<file path="src/rtl/systolic_pkg.sv">
// Shared constants, types and helpers for the weight-stationary systolic array.
package systolic_pkg;

    localparam int DATA_W = 8;
    localparam int ACC_W  = 32;

    typedef logic signed [DATA_W-1:0] data_t;
    typedef logic signed [ACC_W-1:0]  acc_t;

    // Sign-extend a full-width product into the accumulator width.
    function automatic logic [ACC_W-1:0] sext_product(input logic [2*DATA_W-1:0] product);
        sext_product = {{(ACC_W-2*DATA_W){product[2*DATA_W-1]}}, product};
    endfunction

endpackage

</file>
<file path="src/rtl/pe_mac.sv">
// Combinational signed multiply and wrap-around accumulate of one PE.
module pe_mac
    import systolic_pkg::*;
(
    input  logic [DATA_W-1:0] data_in,
    input  logic [DATA_W-1:0] weight,
    input  logic [ACC_W-1:0]  partial_sum_in,
    output logic [ACC_W-1:0]  mac_out
);

    logic [2*DATA_W-1:0] data_ext_s;
    logic [2*DATA_W-1:0] weight_ext_s;
    logic [2*DATA_W-1:0] product_s;

    // Operands widened to the product width first so the low half of the multiply is the exact signed product.
    always_comb begin
        data_ext_s   = {{DATA_W{data_in[DATA_W-1]}}, data_in};
        weight_ext_s = {{DATA_W{weight[DATA_W-1]}}, weight};
        product_s    = data_ext_s * weight_ext_s;
        mac_out      = partial_sum_in + sext_product(product_s);
    end

endmodule

</file>
<file path="src/rtl/processing_element.sv">
// Weight-stationary MAC cell: forwards activations east and accumulated sums south, both registered.
module processing_element
    import systolic_pkg::*;
(
    input  logic              clk,
    input  logic              rst,
    input  logic [DATA_W-1:0] weight_in,
    input  logic              load_weight,
    input  logic [DATA_W-1:0] data_in,
    input  logic [ACC_W-1:0]  partial_sum_in,
    output logic [DATA_W-1:0] data_out,
    output logic [ACC_W-1:0]  partial_sum_out
);

    logic [DATA_W-1:0] weight_r;
    logic [ACC_W-1:0]  mac_sum_s;

    pe_mac u_mac (
        .data_in        (data_in),
        .weight         (weight_r),
        .partial_sum_in (partial_sum_in),
        .mac_out        (mac_sum_s)
    );

    // Pipeline registers; a weight loaded on an edge is first used on the following edge.
    always_ff @(posedge clk or posedge rst) begin
        if (rst) begin
            weight_r        <= {DATA_W{1'b0}};
            data_out        <= {DATA_W{1'b0}};
            partial_sum_out <= {ACC_W{1'b0}};
        end else begin
            data_out        <= data_in;
            partial_sum_out <= mac_sum_s;
            if (load_weight) begin
                weight_r <= weight_in;
            end else begin
                weight_r <= weight_r;
            end
        end
    end

endmodule

</file>
<file path="config.mk">
export PLATFORM = ihp-sg13g2
export DESIGN_NAME = processing_element
export DESIGN_NICKNAME = d
export VERILOG_FILES = /design/src/rtl/systolic_pkg.sv /design/src/rtl/pe_mac.sv /design/src/rtl/processing_element.sv
export SDC_FILE = /design/constraint.sdc
export NUM_CORES = 1
export LEC_CHECK = 0
export ABC_AREA = 1
export BUFFER_PORTS_ARGS = -buffer_cell sg13g2_buf_1
export CORE_MARGIN = 25
export CORE_UTILIZATION = 50
export CTS_BUF_LIST = sg13g2_buf_16
export CTS_CLUSTER_DIAMETER = 50
export DETAILED_ROUTE_END_ITERATION = 12
export PLACE_DENSITY = 0.8
export SLEW_MARGIN = 40
export SYNTH_ARGS = -nofsm -noshare
export SYNTH_HDL_FRONTEND = slang
export SYNTH_SLANG_ARGS = --single-unit
</file>
<file path="constraint.sdc">
create_clock -name clk -period 3.9 [get_ports clk]
set_clock_uncertainty 0.05 [all_clocks]
set_input_delay 0 -clock clk [delete_from_list [all_inputs] [get_ports clk]]
set_output_delay 0 -clock clk [all_outputs]
set_load 0.01 [all_outputs]
</file>
### After elaboration in Yosys (flattened, before gate mapping)

Index checks and enable logic that the tools add are counted.
Widths: inputs -> output; s select.

| cells by class | value |
|---|---|
| add/sub/neg operators | 1 |
| multiply operators | 1 |

Operators with widths:

| cell | number |
|---|---|
| $add 32x32->32 | 1 |
| $mul 8x8->16 | 1 |

| word-level totals | value |
|---|---|
| register bits | 48 |
| input bits | 51 |
| output and inout port bits | 40 |
| word-level logic and storage cells | 5 |

### Depth between registers and ports, before layout

Gate-level depths: netlist of run 1.

| depth | value |
|---|---|
| depth after elaboration | 2 |
| mapped depth | 48 |
| depth with buffers taken out | 47 |

### Hierarchy

A second synthesis of run 1 with hierarchy kept.

| second synthesis, totals | value |
|---|---|
| cell total of the unflattened synthesis | 807 |
| area total of the unflattened synthesis | 9937.3 um^2 |

Modules (own cells, without submodules):

| module | times used | cells each | area each (um^2) | sequential area each (um^2) |
|---|---|---|---|---|
| pe_mac | 1 | 732 | 7268.3 | 0.0 |
| processing_element | 1 | 75 | 2669.0 | 2351.5 |

### Least setup slack after synthesis of run 1

No wires, ideal clock.

| path | value |
|---|---|
| path type | register to register |
| from | register weight_r[0] |
| to | register partial_sum_out[31] |
| library setup time | 0.119 ns |
| arrival time | 3.219 ns |
| data required time | 3.731 ns |
| slack | 0.512 ns |
| stages on the path, launching flop included | 40 |
| path buffers | 1 |
| clock period less this slack | 3.388 ns |
| cell sequence | dfrbpq_1 -> buf_16 -> nand2_2 -> xnor2_1 -> xnor2_1 -> xor2_1 -> xnor2_1 -> nand3_1 -> nand3_1 -> nand3_1 -> nand2_2 -> nor2b_1 -> o21ai_1 -> nand2_2 -> nand2_2 -> nand2_2 -> nand2_2 -> nand2_2 -> [4 not listed] -> nand3_1 -> nand2_2 -> nand2_2 -> nand2_2 -> nand4_1 -> nand2_2 -> nand3_1 -> nand3_1 -> nand4_1 -> nand2_2 -> nand2_2 -> nand2_2 -> nand2_2 -> nand2_2 -> nand2_2 -> nand2_2 -> nand2_2 -> nand2_2 |

| between the ends | value |
|---|---|
| cells in the longest elaborated chain, start to end | 2 |

Ends and longest elaborated chain:

| item | RTL line | RTL |
|---|---|---|
| start, declared | processing_element.sv:15 | `logic [DATA_W-1:0] weight_r;` |
| start signal, assigned | processing_element.sv:28 | `weight_r <= {DATA_W{1'b0}};` |
| start signal, assigned | processing_element.sv:35 | `weight_r <= weight_in;` |
| start signal, assigned | processing_element.sv:37 | `weight_r <= weight_r;` |
| $mul 8x8->16 | pe_mac.sv:19 | `product_s = data_ext_s * weight_ext_s;` |
| $add 32x32->32 | pe_mac.sv:20 | `mac_out = partial_sum_in + sext_product(product_s);` |
| via mac_sum_s[31] | processing_element.sv:16 | `logic [ACC_W-1:0] mac_sum_s;` |
| end signal, assigned | processing_element.sv:30 | `partial_sum_out <= {ACC_W{1'b0}};` |
| end signal, assigned | processing_element.sv:33 | `partial_sum_out <= mac_sum_s;` |
| end, declared | processing_element.sv:12 | `output logic [ACC_W-1:0] partial_sum_out` |

The timed path passes the listed nets, and every way through them passes these cells.
A chain may end at the register's enable or synchronous reset.

### Final worst setup path of run 1

| path | value |
|---|---|
| from | register weight_r[1] |
| to | register partial_sum_out[28] |

Same word-level chain as after synthesis.

==> impl_metrics.json, run 1 <==
{
  "run_status": "finished, final reports clean",
  "total_inserted_antenna_cells": 0,
  "wl_metal3_um": 7320,
  "remaining_routing_drc_violations": 0,
  "post_synth_main_area_contributors": "sg13g2_dfrbpq_1 (24%), sg13g2_xnor2_1 (17%), sg13g2_nand2_1 (11%), sg13g2_nand2_2 (6.5%), sg13g2_nand3_1 (5.6%)",
  "synth_largest_type_area_fraction_pct": 24.3,
  "grt_first_pass_wirelength_um": 28500,
  "syn-mean-instance-area_um2": 12.1,
  "die-width_um": 189,
  "clock-root-buffer": "sg13g2_buf_16",
  "fraction_of_final_layout_cells_with_drive_strength_greater_than_1_pct": 12.6,
  "critPathRequiredTime_ps": 3900,
  "ff2ff_path_depth": 39,
  "synthesis.area_um2": 9690,
  "port_buffers": 90,
  "timing.slew.headroom_pct": 89.6,
  "pre_cts_ws_ps": 19.1,
  "core_area_um2": 18900,
  "holdPathStages": 1,
  "yosys_register_bits": 48,
  "cellLeakagePower_uw": 0.542,
  "routed-via-count": 5063,
  "power.ir.vdd_worst_v": 0.0109,
  "power.density_cell_area_nw_per_um2": 401,
  "tritoncts": "built",
  "area_growth_from_synthesis_to_layout_pct": 15.8,
  "timing.final.setup_violations": 0,
  "clock_latency_ps": 160,
  "rsz0062_at_grt": "true",
  "tapcell.inserted": 0,
  "critPathKind": "reg2reg",
  "grt_overflow": 0,
  "final_cell_mix": "sg13g2_buf_1 (156), sg13g2_nand2_1 (136), sg13g2_xnor2_1 (112), sg13g2_inv_1 (92), sg13g2_nand2_2 (63)",
  "finalWorstPathRequiredPeriod_ps": 3820,
  "syn_nets": 849,
  "rows": 36,
  "die_height_um": 189,
  "cell_count_after_synthesis": 798,
  "timing.final.ws_setup_ps": 79.6,
  "synth_area_leader_cell": "sg13g2_dfrbpq_1",
  "cts.reportedPaths.clkPinSlew_ps": 20,
  "max_clock_freq_mhz": 262,
  "die_footprint_um2": 35800,
  "grt_start_max_net_pins": 9,
  "critical_path_peak_fanout": 5,
  "cts_buffer_depth": 2,
  "synth_ff_type": "sg13g2_dfrbpq_1",
  "cts_num_sinks": 48,
  "drt.antenna.violating_nets": 0,
  "worstHoldPathType": "in2reg",
  "wire_per_inst_um": 19.4,
  "metal2Wirelength_um": 10900,
  "timing.final.max_slew_violations": 0,
  "detailedRoute.firstPassIterationCount": 4,
  "worstMarginPinSlew_ps": 260,
  "drt_iter0_markers": 238,
  "synth_cell_types": 31,
  "dp_hpwl_um": 15200,
  "drt_wl_total_um": 18700,
  "floorplan.initialDensity_pct": 51.3,
  "worst_setup_path_start_kind": "flop",
  "cp_slowest_stage_delay_ps": 220,
  "timing.final.crit_share_pct": 98.0,
  "placedCellCount": 898,
  "vias_in_the_first_global_route": 4854,
  "cap_viol_max_count": 0,
  "max_fanout_violation_count": 0,
  "antenna_found_initial": 0,
  "grt_util_all_layers_pct": 6.64,
  "htree_levels": 3,
  "top_level_ports": 91,
  "slowest_stage": "sg13g2_dfrbpq_2",
  "final_instance_count_excl_fillers": 962,
  "post_synthesis_sequential_area_ratio_pct": 24.3,
  "hold_violations": 0,
  "dr.max_layer_used": "Metal4",
  "cpMostUsedCell": "sg13g2_nand2_2",
  "metal4_length_um": 425,
  "mostFrequentLayoutCell": "sg13g2_buf_1",
  "place_congestion": 0.542,
  "nets": 1015,
  "cts_made_buffers": 9,
  "ys.warnings.count": 1,
  "critical_path.endpoint_type": "flop",
  "worstPathArrival_ps": 3820,
  "via_density": 5.26
}
-- power breakdown --
group | switching (uW) | internal, uW
Sequential | 28.0 | 1050
Combinational | 1640 | 1300
Clock | 151 | 335
Total | 1820 | 2680
-- worst max-delay path: cells and delay by family (launching register included) --
kind,cells,cell delay (ps)
buf+inv,1,90
xor+xnor,5,860
compound gates,2,310
simple gates,31,2170
flops,1,220
-- flip-flops by register name, summed over array words and instances, names as in the netlist --
name,cells
weight_r,8
data_out,8
partial_sum_out,32
-- per-stage QoR --
step	cell area (um^2)	total power, uW	TNS [ps]	utilization, %	hold slack [ps]
finish	11200	4500	0	59.4	15.8
global route	11200	4840	-1790	59.4	13.7
CTS	10800	4260	0	57.2	2.92
detailed placement	10200	3750	0	53.8	122
global placement	10200	3690	0	53.8	113
floorplan	9690	3310	0	-	-17.8
-- cell families after synthesis --
kind of cell	count (synthesis)	synth area share [%]
xor+xnor	145	21.7
compound gates	85	8.48
flops	48	24.3
simple gates	395	34.9
mux	3	0.562
buf+inv	122	10.1
-- area by class of cell --
class,count,area (um^2)
Clock buffer,9,408
Sequential cell,48,2360
Inverter,100,559
Multi-Input combinational cell,628,6430
Timing Repair Buffer,177,1450
Fill cell,1064,7660
-- cell usage after synthesis (3+ instances only) --
| library cell | count |
|---|---|
| sg13g2_nand2_1 | 141 |
| sg13g2_xnor2_1 | 112 |
| sg13g2_inv_1 | 93 |
| sg13g2_nor2_1 | 65 |
| sg13g2_nand3_1 | 60 |
| sg13g2_nand2_2 | 58 |
| sg13g2_dfrbpq_1 | 48 |
| sg13g2_o21ai_1 | 37 |
| sg13g2_a21oi_1 | 33 |
| sg13g2_xor2_1 | 33 |
| sg13g2_nand2b_1 | 20 |
| sg13g2_nor2b_1 | 20 |
| sg13g2_buf_8 | 12 |
| sg13g2_inv_2 | 7 |
| sg13g2_a22oi_1 | 6 |
| sg13g2_and2_1 | 6 |
| sg13g2_nor2_2 | 6 |
| sg13g2_a21o_1 | 5 |
| sg13g2_nand3b_1 | 5 |
| sg13g2_nor3_1 | 5 |
| sg13g2_nand2b_2 | 4 |
| sg13g2_a21oi_2 | 3 |
| sg13g2_buf_1 | 3 |
| sg13g2_buf_2 | 3 |
| sg13g2_buf_4 | 3 |
| sg13g2_mux2_1 | 3 |
-- per-layer routing --
metal	up-vias	GRT usage (%)
Metal1	2842	-
Metal3	81	9.95
Metal5	-	0
Metal4	0	0.111
Metal2	2140	17.3
-- worst paths after layout --
kind / from / endpoint / slack, ps
worst max-delay path: weight_r[1] / partial_sum_out[28] / 80
max in group asynchronous: rst / partial_sum_out[7] / 3190
min in group asynchronous: rst / partial_sum_out[21] / 110
worst max register to register: weight_r[1] / partial_sum_out[28] / 80
worst min register to register: weight_r[2] / weight_r[2] / 340
worst min-delay path: data_in[7] / data_out[7] / 20
-- repair_timing --
| action | CTS | global route |
|---|---|---|
| hold buffers | 14 | 0 |
| gates resized for setup | 0 | 30 |
| endpoints found under the hold margin | 14 | 0 |
| setup buffers | 0 | 41 |
| setup endpoints to repair | 0 | 10 |
Note: power is estimated with default switching activity, not from simulation.
==> run 2: changes to the inputs <==
--- a/config.mk
+++ b/config.mk
@@ -5,14 +5,13 @@
 export SDC_FILE = /design/constraint.sdc
 export NUM_CORES = 1
 export LEC_CHECK = 0
-export ABC_AREA = 1
 export BUFFER_PORTS_ARGS = -buffer_cell sg13g2_buf_1
 export CORE_MARGIN = 25
 export CORE_UTILIZATION = 50
 export CTS_BUF_LIST = sg13g2_buf_16
 export CTS_CLUSTER_DIAMETER = 50
 export DETAILED_ROUTE_END_ITERATION = 12
-export PLACE_DENSITY = 0.8
+export PLACE_DENSITY = 0.79
 export SLEW_MARGIN = 40
 export SYNTH_ARGS = -nofsm -noshare
 export SYNTH_HDL_FRONTEND = slang
==> run 2 against run 1 <==
The run now ends with setup timing unresolved. Clock power is 0.8% lower. Routed wire length up 43%. Synthesized cell count up 21%. Core utilization increased by 2.3 points. Global-route usage increased by 1.3 points. Fmax fell by 3.4%. Synthesized area up 23%. Critical path depth decreased by 12. Hold slack better by 8.1 ps. Critical path type unchanged. Largest power group unchanged.
==> impl_metrics.json, run 2 <==
{
  "run_status": "finished, violations left",
  "violations_in_the_final_reports": "setup timing",
  "stdcell_area_um2": 14300,
  "top_level_ports": 91,
  "critical_path_peak_fanout": 8,
  "power.sequential.fraction_pct": 23.5,
  "critPathRequiredTime_ps": 3890,
  "critPathLaunch": "weight_r[1]",
  "grt_overflow": 0,
  "cp_slowest_stage_delay_ps": 250,
  "routed-via-count": 7313,
  "timing.final.ws_setup_ps": -56.1,
  "dpl_cell_area_um2": 12600,
  "floorplan.initialDensity_pct": 51.1,
  "worstHoldPathType": "in2reg",
  "syn-mean-instance-area_um2": 12.3,
  "sequential_cell_area_um2": 2370,
  "timing.reg2reg.setup_slack_ps": -60,
  "grt_util_all_layers_pct": 7.91,
  "timing.slew.headroom_pct": 85.8,
  "clock-root-buffer": "sg13g2_buf_16",
  "synth_ff_type": "sg13g2_dfrbpq_1",
  "synth_area_leader_cell": "sg13g2_dfrbpq_1",
  "drt.antenna.violating_nets": 0,
  "total_switching_power_uw": 1500,
  "final_core_util_pct": 61.7,
  "largest-register": "partial_sum_out",
  "internal_power_of_the_cells_uw": 2360,
  "die_footprint_um2": 41700,
  "via_density": 6.13,
  "final_cell_mix": "sg13g2_buf_1 (221), sg13g2_xnor2_1 (112), sg13g2_nand2_1 (103), sg13g2_o21ai_1 (97)",
  "cts_made_buffers": 9,
  "cellLeakagePower_uw": 0.640,
  "cpMostUsedCell": "sg13g2_o21ai_1",
  "synthesis.area_um2": 11900,
  "die-width_um": 204,
  "yosys_register_bits": 48,
  "post_synth_main_area_contributors": "sg13g2_dfrbpq_1 (20%), sg13g2_xnor2_1 (14%), sg13g2_o21ai_1 (7.4%), sg13g2_nand2_1 (6.5%), sg13g2_a21oi_1 (4.9%)",
  "rr_startpoint": "weight_r[1]",
  "ys.warnings.count": 1,
  "power.density_cell_area_nw_per_um2": 269,
  "power.share.switching_pct": 38.8,
  "timing.final.crit_share_pct": 101,
  "ff2ff_path_depth": 27,
  "tritoncts": "built",
  "htree_levels": 3,
  "synth_cell_types": 38,
  "power.ir.vdd_worst_v": 0.0222,
  "worst_setup_path_start_kind": "flop",
  "critical_path.reg2reg.endpoint": "partial_sum_out[31]",
  "synth_largest_type_area_fraction_pct": 19.8,
  "fillerInstances": 1287,
  "max_fanout_violation_count": 0,
  "grt_first_pass_wirelength_um": 40100,
  "die_height_um": 204,
  "mostFrequentLayoutCell": "sg13g2_buf_1",
  "cell_count_after_synthesis": 967,
  "syn_nets": 1018,
  "fraction_of_final_layout_cells_with_drive_strength_greater_than_1_pct": 9.30,
  "largest_register_ff_count": 32,
  "timing.final.setup_violations": 5,
  "slowest_stage": "sg13g2_dfrbpq_2",
  "cts_buffer_depth": 2,
  "max_clock_freq_mhz": 253,
  "synth_most_common_cell": "sg13g2_xnor2_1",
  "rows": 40,
  "reg_top3": "partial_sum_out x32, data_out x8, weight_r x8",
  "portion_of_total_power_attributed_to_the_clock_network_pct": 12.5,
  "critPathKind": "reg2reg",
  "rsz0062_at_grt": "true",
  "synth.cells.most_frequent": "sg13g2_xnor2_1 (112), sg13g2_nand2_1 (106), sg13g2_o21ai_1 (97)",
  "comb_power_share_pct": 64.0,
  "critical_path.endpoint_type": "flop",
  "remaining_routing_drc_violations": 0,
  "total_inserted_antenna_cells": 0,
  "cts_num_sinks": 48,
  "tapcell.inserted": 0,
  "nets": 1246,
  "multi_input_comb_area_um2": 8750,
  "antenna_found_initial": 0,
  "worstMarginPinSlew_ps": 356,
  "finalWorstPathRequiredPeriod_ps": 3960,
  "dp_hpwl_um": 20100,
  "detailedRoute.firstPassIterationCount": 5,
  "area_growth_from_synthesis_to_layout_pct": 20.6,
  "timing.final.max_slew_violations": 0,
  "clock_latency_ps": 170,
  "core_area_um2": 23200,
  "drt_wl_total_um": 26700,
  "grt_start_max_net_pins": 9,
  "pre_cts_ws_ps": -92.7,
  "post_synthesis_sequential_area_ratio_pct": 19.8,
  "vias_in_the_first_global_route": 6598,
  "port_buffers": 90,
  "drt_iter0_markers": 486,
  "place_congestion": 0.542,
  "worstPathArrival_ps": 3950,
  "cap_viol_max_count": 0,
  "wire_per_inst_um": 22.4,
  "cts.reportedPaths.clkPinSlew_ps": 20,
  "critPathCapture": "partial_sum_out[31]",
  "hold_violations": 0
}
==> run 2: changes by cell type after synthesis, sizes merged, moves of 18 or more <==
| cell | change |
|---|---|
| nand2 | -84 |
| inv | -67 |
| o21ai | +60 |
| buf | +50 |
| nand3 | -38 |
| and2 | +35 |
| nor3 | +32 |
| a21oi | +31 |
| a21o | +24 |
| a22oi | +20 |
| or2 | +20 |
| a221oi | +19 |
| nor4 | +18 |
==> run 2: final cells by class <==
| class | instances | share of cell area (%) |
|---|---|---|
| sequential | 48 | 16.5 |
| multi-input combinational | 814 | 61.1 |
| timing repair buffer | 289 | 18.2 |
| clock buffer | 9 | 2.85 |
| inverter | 33 | 1.28 |
==> run 2: worst max-delay path, delay by kind of cell (launching register included) <==
kind	cells	cell delay, ps
buf+inv	6	750
compound gates	10	1300
simple gates	9	1190
flops	1	250
xor+xnor	2	280
==> run 2: metal layers <==
metal | vias up | share of wire (%) | routed length [um] | GRT usage (%)
Metal4 | 2 | 5.0 | 1340 | 0.0631
Metal3 | 272 | 41 | 10900 | 11.8
Metal5 | - | 0 | 0 | 0
Metal2 | 3244 | 54 | 14500 | 20.8
Metal1 | 3795 | - | - | -
==> run 2: power groups by stage <==
| stage | Sequential [uW] | Clock [uW] | Combinational (uW) |
|---|---|---|---|
| 4_1_cts | 905 | 490 | 2180 |
| 5_1_grt | 913 | 503 | 2710 |
| 3_5_place_dp | 909 | 0 | 2120 |
| 3_3_place_gp | 908 | 0 | 2090 |
| 6_report | 907 | 482 | 2470 |
| 2_1_floorplan | 932 | 0 | 1680 |
==> run 2: repair_timing <==
action	in CTS	in global routing
setup buffers	11	48
hold endpoints to repair	26	2
setup endpoints to repair	10	17
pin swaps	9	54
hold buffers	26	2
resized for setup	5	57
==> run 2: cells by family after synthesis <==
family	count (synthesis)	synth area share, %
flip-flops	48	19.8
multiplexers	13	2.00
AND/OR/NAND/NOR	414	31.5
XOR/XNOR	148	18.1
buffers and inverters	105	8.07
AO/OA/AOI/OAI	239	20.6
==> run 2: stage by stage <==
step	std cells	hold slack, ps	total power (uW)	TNS [ps]
after floorplan	967	-17.8	2610	0
after global placement	1097	109	3000	-82.8
after detailed placement	1097	108	3030	-242
after CTS	1143	1.29	3570	0
after global routing	1193	7.04	4130	-4490
final	1193	23.9	3850	-172
==> run 2: worst min-delay path by stage <==
stage / startpoint / to / slack [ps] / cells past startpoint
finish: partial_sum_in[9] / partial_sum_out[9] / 20 / 3
floorplan: data_in[0] / data_out[0] / -20 / 0
global route: partial_sum_in[7] / partial_sum_out[7] / 7 / 3
detailed placement: partial_sum_in[31] / partial_sum_out[31] / 110 / 2
CTS: partial_sum_in[2] / partial_sum_out[2] / 1 / 3
global placement: partial_sum_in[31] / partial_sum_out[31] / 110 / 2
==> run 3: changes to the inputs <==
--- a/config.mk
+++ b/config.mk
@@ -5,10 +5,10 @@
 export SDC_FILE = /design/constraint.sdc
 export NUM_CORES = 1
 export LEC_CHECK = 0
-export BUFFER_PORTS_ARGS = -buffer_cell sg13g2_buf_1
+export BUFFER_PORTS_ARGS = -buffer_cell sg13g2_buf_4
 export CORE_MARGIN = 25
 export CORE_UTILIZATION = 50
-export CTS_BUF_LIST = sg13g2_buf_16
+export CTS_BUF_LIST = sg13g2_buf_2 sg13g2_buf_4 sg13g2_buf_8
 export CTS_CLUSTER_DIAMETER = 50
 export DETAILED_ROUTE_END_ITERATION = 12
 export PLACE_DENSITY = 0.79
==> run 3 against run 2 <==
The run still ends with setup timing unresolved. Via count is 4.1% higher. Worst setup slack better by 11 ps. Hold slack barely moved. Cell count rose by 4.4%. Sequential power up 0.8%. Clock-buffer cell count unchanged. Largest cell class unchanged.
==> impl_metrics.json, run 3 (synthesized netlist as in run 2, its figures left out) <==
{
  "floorplan.initialDensity_pct": 51.1,
  "wire_per_inst_um": 22.1,
  "cpMostUsedCell": "sg13g2_o21ai_1",
  "die_footprint_um2": 41700,
  "slowest_stage": "sg13g2_dfrbpq_2",
  "nets": 1299,
  "cellLeakagePower_uw": 0.611,
  "total_switching_power_uw": 1530,
  "final_cell_mix": "sg13g2_buf_1 (175), sg13g2_xnor2_1 (112), sg13g2_nand2_1 (100), sg13g2_o21ai_1 (97), sg13g2_buf_4 (97)",
  "rsz0062_at_grt": "true",
  "cts_buffer_depth": 2,
  "max_fanout_violation_count": 0,
  "drt.antenna.violating_nets": 0,
  "cp_slowest_stage_delay_ps": 230,
  "max_clock_freq_mhz": 254,
  "violations_in_the_final_reports": "setup timing",
  "total_inserted_antenna_cells": 0,
  "path_delay_family": "compound AO/OA/AOI/OAI gates",
  "drt_iter0_markers": 561,
  "die_height_um": 204,
  "design_power_total_uw": 3840,
  "grt_overflow": 0,
  "grt_util_all_layers_pct": 8.23,
  "worstPathArrival_ps": 3950,
  "power.density_cell_area_nw_per_um2": 253,
  "grt_start_max_net_pins": 9,
  "timing.slew.headroom_pct": 85.3,
  "place_congestion": 0.542,
  "cts.reportedPaths.clkPinSlew_ps": 30,
  "comb_power_share_pct": 68.6,
  "cts_made_buffers": 9,
  "power.ir.vdd_worst_v": 0.0157,
  "critPathRequiredTime_ps": 3910,
  "core_area_um2": 23200,
  "top_level_ports": 91,
  "detailedRoute.firstPassIterationCount": 5,
  "worstHoldPathType": "in2reg",
  "timing.final.setup_violations": 2,
  "run_status": "finished, violations left",
  "dpl_cell_area_um2": 13500,
  "tapcell.inserted": 0,
  "htree_levels": 3,
  "stdcell_area_um2": 15200,
  "final_core_util_pct": 65.2,
  "cts_num_sinks": 48,
  "fraction_of_final_layout_cells_with_drive_strength_greater_than_1_pct": 16.1,
  "clock_latency_ps": 180,
  "portion_of_total_power_attributed_to_the_clock_network_pct": 7.6,
  "finalWorstPathRequiredPeriod_ps": 3940,
  "reg_top3": "partial_sum_out x32, data_out x8, weight_r x8",
  "critPathKind": "reg2reg",
  "timing.final.crit_share_pct": 101,
  "fillerInstances": 1202,
  "timing.critical_path.buf_inv": 3,
  "cap_viol_max_count": 0,
  "tritoncts": "built",
  "vias_in_the_first_global_route": 7143,
  "die-width_um": 204,
  "internal_power_of_the_cells_uw": 2300,
  "hold_violations": 0,
  "worstMarginPinSlew_ps": 368,
  "largest_register_ff_count": 32,
  "hold-worst-slack_ps": 24.1,
  "via_density": 6.11,
  "clock-root-buffer": "sg13g2_buf_8",
  "dp_hpwl_um": 20700,
  "power.sequential.fraction_pct": 23.8,
  "critical_path_peak_fanout": 6,
  "power.share.switching_pct": 40.0,
  "drt_wl_total_um": 27600,
  "critical_path.endpoint_type": "flop",
  "remaining_routing_drc_violations": 0,
  "worst_setup_path_start_kind": "flop",
  "largest-register": "partial_sum_out",
  "routed-via-count": 7615,
  "area_growth_from_synthesis_to_layout_pct": 27.6,
  "antenna_found_initial": 0,
  "port_buffers": 90,
  "mostFrequentLayoutCell": "sg13g2_buf_1",
  "grt_first_pass_wirelength_um": 42000,
  "rows": 40,
  "timing.final.ws_setup_ps": -44.7,
  "timing.final.max_slew_violations": 0
}
==> run 3: cell type report <==
cell class	instances	area (um^2)	area share, %
multi-input cells	814	8730	57.6
repair buffers	342	3660	24.2
flip-flops and latches	48	2360	15.6
clock buffers	9	212	1.40
inverters	33	185	1.22
==> run 3: repair_timing <==
action / 4_1_cts / 5_1_grt
gates resized for setup: 7 / 52
hold endpoints to repair: 33 / 0
pin swaps: 10 / 67
setup endpoints to repair: 13 / 16
setup buffers: 12 / 70
hold buffers: 34 / 0
==> run 3: worst reg2reg max path, stage by stage, from the launching register on <==
cell and delay, ps:
sg13g2_dfrbpq_2 230, sg13g2_buf_8 100, sg13g2_a22oi_1 60, sg13g2_o21ai_1 160, sg13g2_xnor2_1 130, sg13g2_xnor2_1 150, sg13g2_xor2_1 190, sg13g2_xor2_1 190
sg13g2_nand3_1 160, sg13g2_a221oi_1 200, sg13g2_o21ai_1 120, sg13g2_a221oi_1 170, sg13g2_buf_2 160, sg13g2_nor4_2 60, sg13g2_nor4_2 160, sg13g2_o21ai_1 150
sg13g2_xnor2_1 180, sg13g2_nand2b_2 150, sg13g2_nand3_1 80, sg13g2_a21o_1 140, sg13g2_a221oi_1 220, sg13g2_nor3_2 80, sg13g2_buf_2 110, sg13g2_or4_1 190
sg13g2_o21ai_1 120, sg13g2_xor2_1 120
==> run 3: worst paths after layout <==
path	start	end	slack [ps]	depth (start not counted)
worst max-delay path	weight_r[5]	partial_sum_out[30]	-40	25
worst min-delay path	partial_sum_in[5]	partial_sum_out[5]	20	3
worst max register to register	weight_r[5]	partial_sum_out[30]	-40	25
worst min register to register	weight_r[4]	weight_r[4]	380	2
max in group asynchronous	rst	weight_r[0]	3130	4
min in group asynchronous	rst	partial_sum_out[10]	110	2
==> run 3: stage by stage <==
stage	setup WS, ps	setup TNS (ps)	cells
after floorplan	271	0	967
after global placement	-136	-620	1121
after detailed placement	-139	-743	1122
after CTS	4.20	0	1177
after global routing	-326	-2520	1246
final	-44.7	-88.9	1246
==> run 3: power by group through the flow <==
stage          Combinational [uW]  Sequential [uW]  Clock (uW)
2_1_floorplan                1680              932           0
3_3_place_gp                 2230              914           0
3_5_place_dp                 2270              917           0
4_1_cts                      2340              913         298
5_1_grt                      2890              921         314
6_report                     2630              914         290
==> run 3: per-layer routing <==
layer	up-vias	wire length (um)	GRT usage, %
Metal1	3908	-	-
Metal2	3398	14600	20.8
Metal3	301	11400	12.9
Metal4	8	1440	0.0526
Metal5	-	51	0
